File: config.mk
export PLATFORM = ihp-sg13g2
export DESIGN_NAME = tft_spi_link_flat
export DESIGN_NICKNAME = d
export VERILOG_FILES = /design/src/rtl/tft_pkg.sv /design/src/rtl/tft_spi_link_if.sv /design/src/rtl/tft_init_rom.sv /design/src/rtl/tft_spi_link.sv /design/src/flat_wrapper.sv
export SDC_FILE = /design/constraint.sdc
export NUM_CORES = 1
export LEC_CHECK = 0
export BUFFER_PORTS_ARGS = -buffer_cell sg13g2_buf_4
export CELL_PAD_IN_SITES_DETAIL_PLACEMENT = 1
export CELL_PAD_IN_SITES_GLOBAL_PLACEMENT = 2
export CORE_ASPECT_RATIO = 1.5
export CORE_MARGIN = 30
export CORE_UTILIZATION = 44
export CTS_CLUSTER_DIAMETER = 150
export DETAILED_ROUTE_END_ITERATION = 10
export GPL_TIMING_DRIVEN = 0
export PLACE_DENSITY_LB_ADDON = 0.3
export SLEW_MARGIN = 20
export SYNTH_ARGS = -nofsm -noshare
export SYNTH_HDL_FRONTEND = slang
export SYNTH_SLANG_ARGS = --single-unit
File: constraint.sdc
create_clock -name clk -period 2.42 [get_ports clk]
set_clock_uncertainty 0.1 [all_clocks]
set_input_delay 0.121 -clock clk [delete_from_list [all_inputs] [get_ports clk]]
set_output_delay 0.121 -clock clk [all_outputs]
set_load 0.005 [all_outputs]
File: src/rtl/tft_pkg.sv
// rtl/tft_pkg.sv - shared constants, FSM encoding and ROM word helper for the TFT link
package tft_pkg;

  typedef enum logic [1:0] {
    CMD   = 2'd0,
    DATA  = 2'd1,
    DELAY = 2'd2,
    END   = 2'd3
  } entry_kind_e;

  localparam logic [7:0] TFT_SWRESET = 8'h01;
  localparam logic [7:0] TFT_SLPOUT  = 8'h11;
  localparam logic [7:0] TFT_COLMOD  = 8'h3A;
  localparam logic [7:0] TFT_MADCTL  = 8'h36;
  localparam logic [7:0] TFT_DISPON  = 8'h29;
  localparam logic [7:0] TFT_CASET   = 8'h2A;
  localparam logic [7:0] TFT_PASET   = 8'h2B;
  localparam logic [7:0] TFT_RAMWR   = 8'h2C;

  typedef enum logic [2:0] {
    RST_LOW,
    RST_WAIT,
    INIT_FETCH,
    INIT_SHIFT,
    INIT_DELAY,
    IDLE,
    SHIFT
  } state_e;

  function automatic logic [9:0] rom_word(input entry_kind_e kind, input logic [7:0] value);
    return {kind, value};
  endfunction

endpackage

File: src/rtl/tft_spi_link_if.sv
// rtl/tft_spi_link_if.sv - drawer byte handshake into the TFT SPI link
interface tft_spi_link_if;
  logic       tft_transmit;
  logic       tft_dc;
  logic [7:0] tft_data;
  logic       tft_busy;

  modport master (output tft_transmit, output tft_dc, output tft_data, input tft_busy);
  modport slave  (input tft_transmit, input tft_dc, input tft_data, output tft_busy);
endinterface

File: src/rtl/tft_init_rom.sv
// rtl/tft_init_rom.sv - panel power-up command ROM, 18-bit colour configuration
module tft_init_rom
  import tft_pkg::*;
(
  input  logic [3:0] idx_i,
  output logic [9:0] entry_o
);

  always_comb begin
    entry_o = rom_word(END, 8'h00);
    case (idx_i)
      4'd0:    entry_o = rom_word(CMD,   TFT_SWRESET);
      4'd1:    entry_o = rom_word(DELAY, 8'd150);
      4'd2:    entry_o = rom_word(CMD,   TFT_SLPOUT);
      4'd3:    entry_o = rom_word(DELAY, 8'd150);
      4'd4:    entry_o = rom_word(CMD,   TFT_COLMOD);
      4'd5:    entry_o = rom_word(DATA,  8'h66);
      4'd6:    entry_o = rom_word(CMD,   TFT_MADCTL);
      4'd7:    entry_o = rom_word(DATA,  8'h48);
      4'd8:    entry_o = rom_word(CMD,   TFT_DISPON);
      4'd9:    entry_o = rom_word(DELAY, 8'd20);
      default: entry_o = rom_word(END,   8'h00);
    endcase
  end

endmodule

File: src/rtl/tft_spi_link.sv
// rtl/tft_spi_link.sv - panel reset/init sequencer and mode-0 MSB-first SPI byte serialiser
module tft_spi_link
  import tft_pkg::*;
#(
  parameter int CLK_DIV    = 2,
  parameter int RST_CYCLES = 500000,
  parameter int DELAY_UNIT = 50000
) (
  input  logic          clk,
  input  logic          rst,
  tft_spi_link_if.slave drw,
  output logic          ready,
  output logic          tft_sck,
  output logic          tft_mosi,
  output logic          tft_cs_n,
  output logic          tft_dc_pin,
  output logic          tft_rst_n
);

  localparam int DLY_MAX = 255 * DELAY_UNIT;
  localparam int CNT_MAX = (RST_CYCLES > DLY_MAX) ? RST_CYCLES : DLY_MAX;
  localparam int CW      = $clog2(CNT_MAX + 1);
  localparam int DW      = (CLK_DIV > 1) ? $clog2(CLK_DIV) : 1;
  localparam logic [CW-1:0] RST_LAST = CW'(RST_CYCLES - 1);
  localparam logic [DW-1:0] DIV_LAST = DW'(CLK_DIV - 1);

  state_e          state_q, state_d;
  logic [CW-1:0]   cnt_q, cnt_d;
  logic [DW-1:0]   div_q, div_d;
  logic [3:0]      half_q, half_d;
  logic [6:0]      sh_q, sh_d;
  logic [3:0]      idx_q, idx_d;
  logic            busy_q, busy_d;
  logic            ready_q, ready_d;
  logic            sck_q, sck_d;
  logic            mosi_q, mosi_d;
  logic            cs_n_q, cs_n_d;
  logic            dc_pin_q, dc_pin_d;
  logic            rst_n_q, rst_n_d;

  logic [9:0]      rom_entry;
  logic [1:0]      rom_kind;
  logic [7:0]      rom_value;
  logic            start;
  logic [7:0]      start_byte;
  logic            start_dc;

  tft_init_rom u_rom (
    .idx_i   (idx_q),
    .entry_o (rom_entry)
  );

  assign rom_kind  = rom_entry[9:8];
  assign rom_value = rom_entry[7:0];

  always_comb begin
    state_d    = state_q;
    cnt_d      = cnt_q;
    div_d      = div_q;
    half_d     = half_q;
    sh_d       = sh_q;
    idx_d      = idx_q;
    busy_d     = busy_q;
    ready_d    = ready_q;
    sck_d      = sck_q;
    mosi_d     = mosi_q;
    cs_n_d     = cs_n_q;
    dc_pin_d   = dc_pin_q;
    rst_n_d    = rst_n_q;
    start      = 1'b0;
    start_byte = 8'h00;
    start_dc   = 1'b0;

    case (state_q)
      RST_LOW: begin
        if (cnt_q == RST_LAST) begin
          cnt_d   = '0;
          rst_n_d = 1'b1;
          state_d = RST_WAIT;
        end else begin
          cnt_d = cnt_q + CW'(1);
        end
      end
      RST_WAIT: begin
        if (cnt_q == RST_LAST) begin
          cnt_d   = '0;
          state_d = INIT_FETCH;
        end else begin
          cnt_d = cnt_q + CW'(1);
        end
      end
      INIT_FETCH: begin
        idx_d = idx_q + 4'd1;
        case (rom_kind)
          CMD, DATA: begin
            start      = 1'b1;
            start_byte = rom_value;
            start_dc   = rom_kind[0];
            state_d    = INIT_SHIFT;
          end
          DELAY: begin
            // A zero delay falls straight through to the next fetch.
            if (rom_value != 8'd0) begin
              cnt_d   = CW'(rom_value) * CW'(DELAY_UNIT) - CW'(1);
              state_d = INIT_DELAY;
            end
          end
          default: begin
            state_d = IDLE;
            ready_d = 1'b1;
            busy_d  = 1'b0;
          end
        endcase
      end
      INIT_DELAY: begin
        if (cnt_q == '0) begin
          state_d = INIT_FETCH;
        end else begin
          cnt_d = cnt_q - CW'(1);
        end
      end
      IDLE: begin
        if (drw.tft_transmit && !busy_q) begin
          start      = 1'b1;
          start_byte = drw.tft_data;
          start_dc   = drw.tft_dc;
          busy_d     = 1'b1;
          state_d    = SHIFT;
        end
      end
      INIT_SHIFT, SHIFT: begin
        // cs_n already high inside a shift state marks the deselected tail cycle.
        if (cs_n_q) begin
          if (state_q == SHIFT) begin
            state_d = IDLE;
            busy_d  = 1'b0;
          end else begin
            state_d = INIT_FETCH;
          end
        end else if (div_q == DIV_LAST) begin
          div_d  = '0;
          half_d = half_q + 4'd1;
          if (!half_q[0]) begin
            sck_d = 1'b1;
          end else begin
            sck_d = 1'b0;
            if (half_q == 4'd15) begin
              cs_n_d = 1'b1;
            end else begin
              mosi_d = sh_q[6];
              sh_d   = {sh_q[5:0], 1'b0};
            end
          end
        end else begin
          div_d = div_q + DW'(1);
        end
      end
      default: state_d = RST_LOW;
    endcase

    if (start) begin
      cs_n_d   = 1'b0;
      sck_d    = 1'b0;
      dc_pin_d = start_dc;
      mosi_d   = start_byte[7];
      sh_d     = start_byte[6:0];
      div_d    = '0;
      half_d   = 4'd0;
    end
  end

  always_ff @(posedge clk or posedge rst) begin
    if (rst) begin
      state_q  <= RST_LOW;
      cnt_q    <= '0;
      div_q    <= '0;
      half_q   <= 4'd0;
      sh_q     <= 7'd0;
      idx_q    <= 4'd0;
      busy_q   <= 1'b1;
      ready_q  <= 1'b0;
      sck_q    <= 1'b0;
      mosi_q   <= 1'b0;
      cs_n_q   <= 1'b1;
      dc_pin_q <= 1'b0;
      rst_n_q  <= 1'b0;
    end else begin
      state_q  <= state_d;
      cnt_q    <= cnt_d;
      div_q    <= div_d;
      half_q   <= half_d;
      sh_q     <= sh_d;
      idx_q    <= idx_d;
      busy_q   <= busy_d;
      ready_q  <= ready_d;
      sck_q    <= sck_d;
      mosi_q   <= mosi_d;
      cs_n_q   <= cs_n_d;
      dc_pin_q <= dc_pin_d;
      rst_n_q  <= rst_n_d;
    end
  end

  assign drw.tft_busy = busy_q;
  assign ready        = ready_q;
  assign tft_sck      = sck_q;
  assign tft_mosi     = mosi_q;
  assign tft_cs_n     = cs_n_q;
  assign tft_dc_pin   = dc_pin_q;
  assign tft_rst_n    = rst_n_q;

endmodule

File: src/flat_wrapper.sv
// flat-port wrapper written by rule: the top's interface ports become plain ports
module tft_spi_link_flat import tft_pkg::*;
#(
  parameter int CLK_DIV    = 2,
  parameter int RST_CYCLES = 500000,
  parameter int DELAY_UNIT = 50000
)
  (clk, rst, ready, tft_sck, tft_mosi, tft_cs_n, tft_dc_pin, tft_rst_n, drw_tft_transmit, drw_tft_dc, drw_tft_data, drw_tft_busy);
  tft_spi_link_if drw_i ();
  input  logic clk;
  input  logic rst;
  output logic ready;
  output logic tft_sck;
  output logic tft_mosi;
  output logic tft_cs_n;
  output logic tft_dc_pin;
  output logic tft_rst_n;
  input wire logic [$bits(drw_i.tft_transmit)-1:0] drw_tft_transmit;
  input wire logic [$bits(drw_i.tft_dc)-1:0] drw_tft_dc;
  input wire logic [$bits(drw_i.tft_data)-1:0] drw_tft_data;
  output wire logic [$bits(drw_i.tft_busy)-1:0] drw_tft_busy;
  assign drw_i.tft_transmit = drw_tft_transmit;
  assign drw_i.tft_dc = drw_tft_dc;
  assign drw_i.tft_data = drw_tft_data;
  assign drw_tft_busy = drw_i.tft_busy;
  tft_spi_link #(.CLK_DIV(CLK_DIV), .RST_CYCLES(RST_CYCLES), .DELAY_UNIT(DELAY_UNIT)) u_core (.clk(clk), .rst(rst), .drw(drw_i), .ready(ready), .tft_sck(tft_sck), .tft_mosi(tft_mosi), .tft_cs_n(tft_cs_n), .tft_dc_pin(tft_dc_pin), .tft_rst_n(tft_rst_n));
endmodule
==> flow_summary.toml, run 1 <==
[yosys]
syn_avg_cell_area_um2 = 13.6
yosys_most_used_dff = "dfrbpq_1"
netlist_area_um2 = 7440
yosysTopAreaCell = "dfrbpq_1"
synth_common_cells = "o21ai_1 (62), a21oi_1 (50), dfrbpq_1 (49), nor2_1 (47), buf_1 (33)"
synth_seq_cells = 49
synth_top_cells_by_area = "dfrbpq_1 (32%), o21ai_1 (7.6%), a21oi_1 (6.1%)"
synthesis.nets = 559
synth.distinct_cells = 35
netlist_instances = 547
yosysWarningCount = 1
yosysMostFrequentCell = "o21ai_1"
synth.top_cell.area_share_pct = 32.3
seq_area_frac_synth_pct = 32.3

[clock_network]
clockBufferDepth = 2
clock-root-buffer = "buf_8"
ctsHoldBuffers = 0
clkTransAtPathRegs_ps = 30
clk_latency_ps = 180
tritoncts = "built"
cts_num_sinks = 49
cts_buffers = 9
h-tree-depth = 3

[drt]
wire_per_inst_um = 32.9
num_vias = 4544
drtAntennaViolNets = 0
drt-total-wl_um = 20600
avgViaCountPerCell = 7.25
drt_iter0_drc = 345
drc = 0
drtPass1Iterations = 4

[power_and_ir_drop]
powerDensity_nw_per_um2 = 196
clkPwrFrac_pct = 32.0
switchingPower_mw = 0.250
swShare_pct = 15.4
ir_drop_mv = 1.96
leakage_nw = 510
p_seq_share_pct = 66.5
p_comb_share_pct = 1.6
intPower_mw = 1.37

[global_route]
overflow = 0
grt_max_degree = 9
grt_pass1_wl_um = 31100
grt_use_total_pct = 7.61
grt_pass1_vias = 4314
antenna_found_initial = 0

[floorplan]
top_level_ports = 19
die_area_um2 = 36400
die_h_um = 219
tap_cells = 0
die_w_um = 166
core_area_um2 = 16800
start_util_pct = 44.4
rows = 42

[placement]
post-place-ws_ps = -227
portBuffers = 18
placed_area_um2 = 8030
gp_congestion = 0.486
detailed_place_hpwl_um = 16600
place_inst = 610

[status]
status = "finished, final reports clean"

[timing]
tightestPinTransition_ps = 318
slew_headroom_pct = 87.3
drv_fanout = 0
period_share_pct = 92.4
hold_viol = 0
final_max_slew_viol_count = 0
tns_ps = 0
worst_slack_ps = 185
worst_hold_slack_ps = 65.2
finalSetupViolations = 0
period_needed_ps = 2240
clock.fmax_mhz = 447
rsz0062_at_grt = "no"

[worst_setup_path]
crit_required_ps = 2370
crit_path_end_kind = "register"
critPathLaunchType = "register"
criticalPathCategory = "register to register"
timing.rr.start = "u_core.cnt_q[0]"
worst_r2r_path_depth = 13
arrival_ps = 2180
crit_start = "u_core.cnt_q[0]"
crit_fanout = 8

[run]
drv_cap = 0

[cells_and_area]
drive_above_1_share_pct = 11.8
final_cells = 627
regArea_um2 = 2400
antenna_cells = 0
num-nets-final = 634
multi_input_area_um2 = 4100
final_area_um2 = 8290
n_fill_cell = 1244
syn2layout_area_growth_pct = 11.4

[min_path]
holdPathStages = 3
min-delay-start = "drw_tft_dc"
hold_path_class = "input pin to register"
## flip-flops by register name (all words and copies together), names as in the netlist
name / cells
u_core.cnt_q: 24
u_core.tft_mosi: 1
u_core.drw.tft_busy: 1
u_core.tft_dc_pin: 1
u_core.half_q: 4
u_core.state_q: 3
u_core.idx_q: 4
u_core.ready: 1
u_core.div_q: 1
u_core.tft_cs_n: 1
u_core.tft_rst_n: 1
u_core.sh_q: 7
## worst max-delay path, cell delays in order (launching register included)
cell and delay, ps:
dfrbpq_1 200, buf_16 90, buf_1 140, nor4_2 230, nand4_1 200, or4_1 240
buf_4 110, a21oi_2 70, buf_8 100, buf_2 170, buf_16 120, buf_2 150
a21oi_2 70, o21ai_1 110
## power by group through the flow
stage	Sequential, mW	Combinational (mW)	Clock (mW)
finish	1.08	0.0252	0.519
global route	1.08	0.0274	0.557
CTS	1.08	0.0259	0.529
detailed placement	1.09	0.0258	0
global placement	1.09	0.0211	0
floorplan	1.09	0.00757	0
## stage by stage
| step | power, mW | util [%] |
|---|---|---|
| finish | 1.62 | 49.5 |
| floorplan | 1.10 | - |
| CTS | 1.63 | 49.4 |
| global route | 1.66 | 49.5 |
| global placement | 1.11 | 45.9 |
| detailed placement | 1.11 | 47.9 |
## cells in the final DEF (no fill, tap or decap)
cell,Yosys,routed
or4_1,2,2
inv_1,24,31
and4_1,3,3
nand2b_1,14,14
or3_1,6,6
and3_1,6,6
nand3b_1,1,1
buf_4,15,33
mux2_1,6,6
mux2_2,1,1
nor2b_1,9,9
xnor2_1,9,9
xor2_1,7,7
dfrbpq_1,49,49
nor4_2,3,3
nor3_1,29,29
nand3_1,31,31
and2_1,10,10
a21oi_1,50,50
buf_2,6,9
buf_1,33,76
a21oi_2,6,6
a22oi_1,15,15
a21o_1,14,14
or2_2,1,1
a221oi_1,17,17
nand2_1,32,32
nor4_1,8,8
nor2_1,47,47
buf_16,3,3
and4_2,2,2
buf_8,7,16
nand4_1,12,12
o21ai_1,62,62
or2_1,7,7
## logic make-up (layout without fill, tap and decap cells)
logic type / count (synthesis) / in the layout / share of synthesized area, %
buffers and inverters: 88 / 168 / 12.7
flip-flops: 49 / 49 / 32.3
XOR/XNOR: 16 / 16 / 3.12
multiplexers: 7 / 7 / 1.73
AND/OR/NAND/NOR: 223 / 223 / 27.5
AO/OA/AOI/OAI: 164 / 164 / 22.7
## cell type report
cell class | count | area share [%]
Buffer | 64 | 9.80
Clock buffer | 9 | 2.56
Clock inverter | 7 | 0.460
Inverter | 24 | 1.58
Multi-Input combinational cell | 410 | 49.4
Sequential cell | 49 | 28.9
Timing Repair Buffer | 64 | 7.24
## worst paths after layout
check                               endpoint  slack, ps
max in group asynchronous   u_core.cnt_q[21]       1430
min                        u_core.tft_dc_pin         70
min reg2reg                     u_core.ready        190
min in group asynchronous   u_core.cnt_q[23]        210
max reg2reg                  u_core.cnt_q[6]        180
max                          u_core.cnt_q[6]        180
## what timing repair did
action | in CTS | in global routing
pin swaps | 1 | 0
endpoints found under the hold margin | 0 | 0
setup buffers | 1 | 0
resized for setup | 1 | 2
setup endpoints to repair | 12 | 12
## per-layer routing
| metal | up-vias | global-route usage, % | wire (µm) |
|---|---|---|---|
| Metal1 | 2141 | - | - |
| Metal2 | 2202 | 21.5 | 11100 |
| Metal3 | 195 | 9.54 | 7660 |
| Metal4 | 6 | 0.958 | 1760 |
| Metal5 | - | 0 | 75 |
(Power assumes the default switching activity.)
==> run 2, diff against run 1 <==
--- a/config.mk
+++ b/config.mk
@@ -10,12 +10,11 @@
 export CELL_PAD_IN_SITES_GLOBAL_PLACEMENT = 2
 export CORE_ASPECT_RATIO = 1.5
 export CORE_MARGIN = 30
-export CORE_UTILIZATION = 44
+export CORE_UTILIZATION = 37
 export CTS_CLUSTER_DIAMETER = 150
 export DETAILED_ROUTE_END_ITERATION = 10
 export GPL_TIMING_DRIVEN = 0
 export PLACE_DENSITY_LB_ADDON = 0.3
-export SLEW_MARGIN = 20
 export SYNTH_ARGS = -nofsm -noshare
 export SYNTH_HDL_FRONTEND = slang
 export SYNTH_SLANG_ARGS = --single-unit
==> constraint.sdc (replaced) <==
create_clock -name clk -period 1.8 [get_ports clk]
set_clock_uncertainty 0.1 [all_clocks]
set_input_delay 0.09 -clock clk [delete_from_list [all_inputs] [get_ports clk]]
set_output_delay 0.09 -clock clk [all_outputs]
set_load 0.005 [all_outputs]
==> flow_summary.toml, run 2 (same netlist as run 1, synthesis figures left out) <==
[run]
drv_cap = 0

[worst_setup_path]
path_common_cell = "buf_2"
cpLargestDelayFamily = "buffers and inverters"
criticalPathCategory = "register to register"
cp.depth = 10
slowest_stage = "nor4_2"
critPathLaunchType = "register"
worst_r2r_path_depth = 10
path_buf_inv = 4
critPathMaxStageDelay_ps = 230
path_cells = "buf_8 > nor4_2 > buf_1 > nand3_1 > buf_2 > or3_1 > buf_2 > a21o_1 > a221oi_1 > o21ai_1"
crit_path_end_kind = "register"
crit_fanout = 6
crit_required_ps = 1760
arrival_ps = 1780

[drt]
dr_wl_metal3_um = 8100
avgViaCountPerCell = 7.01
num_vias = 4635
drtAntennaViolNets = 0
wire_per_inst_um = 33.2
drt-total-wl_um = 22000
wl_metal2_um = 11900
drt_iter0_drc = 399
drtPass1Iterations = 4
dr_wl_metal4_um = 1940
drc = 0

[cells_and_area]
syn2layout_area_growth_pct = 19.7
antenna_cells = 0
drive_above_1_share_pct = 17.9
mostFrequentLayoutCells = "buf_1 (82), o21ai_1 (62), dfrbpq_1 (47)"
regMostFlops = "u_core.cnt_q"
n_fill_cell = 1435
final_cells = 661
largest_reg_flops = 24
final_util_pct = 45.5
final_common_cell = "buf_1"
num-nets-final = 668
reg_top3 = "u_core.cnt_q (24), u_core.sh_q (7)"

[global_route]
antenna_found_initial = 0
grt_use_total_pct = 7.19
grt_pass1_vias = 4625
overflow = 0
grt_pass1_wl_um = 33400
grt_max_degree = 9

[clock_network]
clock-root-buffer = "buf_8"
ctsHoldBuffers = 0
clk_latency_ps = 180
clkTransAtPathRegs_ps = 30
h-tree-depth = 3
cts_num_sinks = 49
tritoncts = "built"
cts_buffers = 9
clockBufferDepth = 2

[timing]
hold_viol = 0
tns_ps = -20.4
slew_headroom_pct = 88.5
final_max_slew_viol_count = 0
worst_slack_ps = -20.4
clock.fmax_mhz = 549
tightestPinTransition_ps = 289
finalSetupViolations = 1
rsz0062_at_grt = "yes"
drv_fanout = 0
period_needed_ps = 1820
period_share_pct = 101

[placement]
gp_congestion = 0.487
place_inst = 609
detailed_place_hpwl_um = 17000
portBuffers = 18

[min_path]
holdPathStages = 3
hold_path_class = "input pin to register"

[floorplan]
start_util_pct = 38.0
tap_cells = 0
die_area_um2 = 41100
die_h_um = 234
rows = 45
die_w_um = 176
top_level_ports = 19
core_area_um2 = 19600

[power_and_ir_drop]
ir_drop_mv = 5.65
finalPower_mw = 2.18
powerDensity_nw_per_um2 = 245
leakage_nw = 653

[status]
violations = "setup timing"
status = "finished, violations left"
[run 2: changes by cell type in the layout (fill, tap and decap cells not counted), sizes merged]
cell	delta
buf	+34
[run 2: per-stage QoR]
step	setup slack, ps	instance area (µm²)	hold WS [ps]
after floorplan	256	7440	122
after detailed placement	-921	8020	181
after CTS	-25.3	8710	8.33
after global routing	-91.0	8910	19.4
final	-20.4	8910	31.8
after global placement	-158	7700	177
[run 2: area by class of cell]
cell class,instances,area (µm²),share of cell area [%]
multi-input combinational,410,4180,46.9
sequential,49,2400,27.0
timing repair buffer,102,1200,13.4
buffer,60,749,8.41
clock buffer,9,212,2.38
inverter,24,131,1.47
clock inverter,7,38.1,0.428
[run 2: where the power goes]
part | switching, mW | internal [mW]
registers | 0 | 1.45
logic | 0.0199 | 0.0138
clock network | 0.319 | 0.381
total | 0.339 | 1.84
[run 2: worst paths after layout]
kind | startpoint | to | slack, ps
max in group asynchronous | rst | u_core.cnt_q[6] | 840
hold reg to reg | u_core.tft_rst_n | u_core.tft_rst_n | 190
min in group asynchronous | rst | u_core.cnt_q[23] | 150
hold / removal | drw_tft_dc | u_core.tft_dc_pin | 30
setup reg to reg | u_core.cnt_q[2] | u_core.cnt_q[17] | -20
setup / recovery | u_core.cnt_q[2] | u_core.cnt_q[17] | -20
[run 2: worst reg2reg max path: cells and delay by family, from the launching register on]
family,cells,stage delay (ps)
AND/OR/NAND/NOR,3,490
AO/OA/AOI/OAI,3,410
buffers and inverters,4,520
flip-flops,1,180
[run 2: timing repair]
| item | in CTS | in global routing |
|---|---|---|
| setup buffers | 28 | 20 |
| resized for setup | 47 | 22 |
| pin swaps | 15 | 18 |
| endpoints found under the setup margin | 37 | 32 |
[run 2: metal layers]
| layer | up-vias | track usage (%) | part of all wire [%] |
|---|---|---|---|
| Metal5 | - | 0 | 0.16 |
| Metal4 | 5 | 0.961 | 8.8 |
| Metal3 | 200 | 9.40 | 37 |
| Metal2 | 2231 | 19.7 | 54 |
| Metal1 | 2199 | - | - |
==> run 3, diff against run 2 <==
--- a/config.mk
+++ b/config.mk
@@ -14,7 +14,7 @@
 export CTS_CLUSTER_DIAMETER = 150
 export DETAILED_ROUTE_END_ITERATION = 10
 export GPL_TIMING_DRIVEN = 0
-export PLACE_DENSITY_LB_ADDON = 0.3
+export PLACE_DENSITY_LB_ADDON = 0.1
 export SYNTH_ARGS = -nofsm -noshare
 export SYNTH_HDL_FRONTEND = slang
 export SYNTH_SLANG_ARGS = --single-unit
==> flow_summary.toml, run 3 (same netlist as run 1, synthesis figures left out) <==
[status]
status = "finished, final reports clean"

[clock_network]
clock-root-buffer = "buf_8"
clk_latency_ps = 190
clockBufferDepth = 2
cts_buffers = 9
cts_num_sinks = 49
h-tree-depth = 3
clkTransAtPathRegs_ps = 40
tritoncts = "built"

[cells_and_area]
final_util_pct = 45.2
final_common_cell = "buf_1"
reg_top3 = "u_core.cnt_q (24), u_core.sh_q (7)"
regMostFlops = "u_core.cnt_q"
mostFrequentLayoutCells = "buf_1 (83), o21ai_1 (62), a21oi_1 (47)"
regArea_um2 = 2410
n_fill_cell = 1446
antenna_cells = 0
largest_reg_flops = 24
final_cells = 661
multi_input_area_um2 = 4160
syn2layout_area_growth_pct = 19.0
drive_above_1_share_pct = 17.4
num-nets-final = 668
final_area_um2 = 8860

[min_path]
holdPathEnd = "u_core.sh_q[0]"
hold_path_class = "input pin to register"
min-delay-start = "drw_tft_data[0]"
holdPathStages = 3

[drt]
drt-total-wl_um = 22400
dr_wl_metal4_um = 1900
avgViaCountPerCell = 6.97
wire_per_inst_um = 33.9
num_vias = 4608
drc = 0
drt_iter0_drc = 369
drtAntennaViolNets = 0
dr_wl_metal3_um = 8420
drtPass1Iterations = 5
wl_metal2_um = 12100

[worst_setup_path]
crit_required_ps = 1760
crit_fanout = 7
critPathMaxStageDelay_ps = 290
crit_path_end_kind = "register"
critPathLaunchType = "register"
path_cells = "buf_2 > and3_1 > buf_1 > nand4_1 > nor4_1 > and2_1 > a221oi_1 > o21ai_1"
arrival_ps = 1670
worst_r2r_path_depth = 8
timing.rr.start = "u_core.cnt_q[13]"
slowest_stage = "nor4_1"
reg2reg_slack_ps = 90
r2r_end = "u_core.cnt_q[18]"
criticalPathCategory = "register to register"

[floorplan]
die_w_um = 176
tap_cells = 0
core_area_um2 = 19600
rows = 45
die_area_um2 = 41100
die_h_um = 234
start_util_pct = 38.0
top_level_ports = 19

[placement]
gp_congestion = 0.493
detailed_place_hpwl_um = 17300
place_inst = 609
placed_area_um2 = 8020
portBuffers = 18

[global_route]
antenna_found_initial = 0
overflow = 0
grt_pass1_wl_um = 33500
grt_use_total_pct = 7.30
grt_max_degree = 9
grt_pass1_vias = 4499

[timing]
slew_headroom_pct = 85.6
period_share_pct = 95.1
period_needed_ps = 1710
tightestPinTransition_ps = 361
final_max_slew_viol_count = 0
worst_hold_slack_ps = 18.6
clock.fmax_mhz = 584
finalSetupViolations = 0
drv_fanout = 0
hold_viol = 0

[run]
drv_cap = 0

[power_and_ir_drop]
ir_drop_mv = 3.61
leakage_nw = 661
powerDensity_nw_per_um2 = 249
finalPower_mw = 2.21
==> run 3: cell count changes in the layout (fill, tap and decap cells not counted), sizes merged <==
cell / previous run / this run
buf: 171 / 170
dlygate4sd3: 0 / 1
==> run 3: stage by stage <==
stage | setup WS (ps) | setup TNS, ps
after floorplan | 256 | 0
after global placement | -135 | -1760
after detailed placement | -856 | -17370
after CTS | 0.159 | 0
after global routing | -8.76 | -21.5
final | 88.4 | 0
==> run 3: how the worst max path moves through the flow <==
stage | from | to | slack, ps
finish | u_core.cnt_q[13] | u_core.cnt_q[18] | 90
global route | u_core.cnt_q[0] | u_core.cnt_q[5] | -9
CTS | u_core.cnt_q[14] | u_core.cnt_q[17] | 0.2
detailed placement | u_core.cnt_q[0] | u_core.cnt_q[17] | -860
global placement | u_core.cnt_q[1] | u_core.cnt_q[18] | -130
floorplan | u_core.cnt_q[0] | u_core.cnt_q[21] | 260
==> run 3: layout make-up <==
class                           count  area share (%)
Clock buffer                        9            2.40
Timing Repair Buffer              104            13.4
Inverter                           24            1.48
Multi-Input combinational cell    410            47.0
Clock inverter                      7           0.430
Buffer                             58            8.20
Sequential cell                    49            27.2
==> run 3: routing by layer <==
metal   track usage (%)  share of wire, %  vias to the layer above
Metal1                -                 -                     2203
Metal2             20.2                54                     2207
Metal3             9.44                38                      196
Metal4            0.907               8.5                        2
Metal5                0                 0                        -
==> run 3: what timing repair did <==
action                                 in CTS  in global routing
resized for setup                          47                 19
endpoints found under the hold margin       1                  0
pin swaps                                  12                 20
setup endpoints to repair                  35                 33
setup buffers                              23                 24
hold buffers                                1                  0
==> run 3: power breakdown <==
group	switching [mW]	internal, mW
clock network	0.340	0.381
logic	0.0208	0.0149
registers	0	1.45
total	0.361	1.84
==> run 3: critical path: cells and delay by family, from the launching register on <==
family	cells	cell delay [ps]
and+or+nand+nor	4	870
buffers and inverters	2	270
AOI/OAI and AO/OA	2	190
DFF	1	170
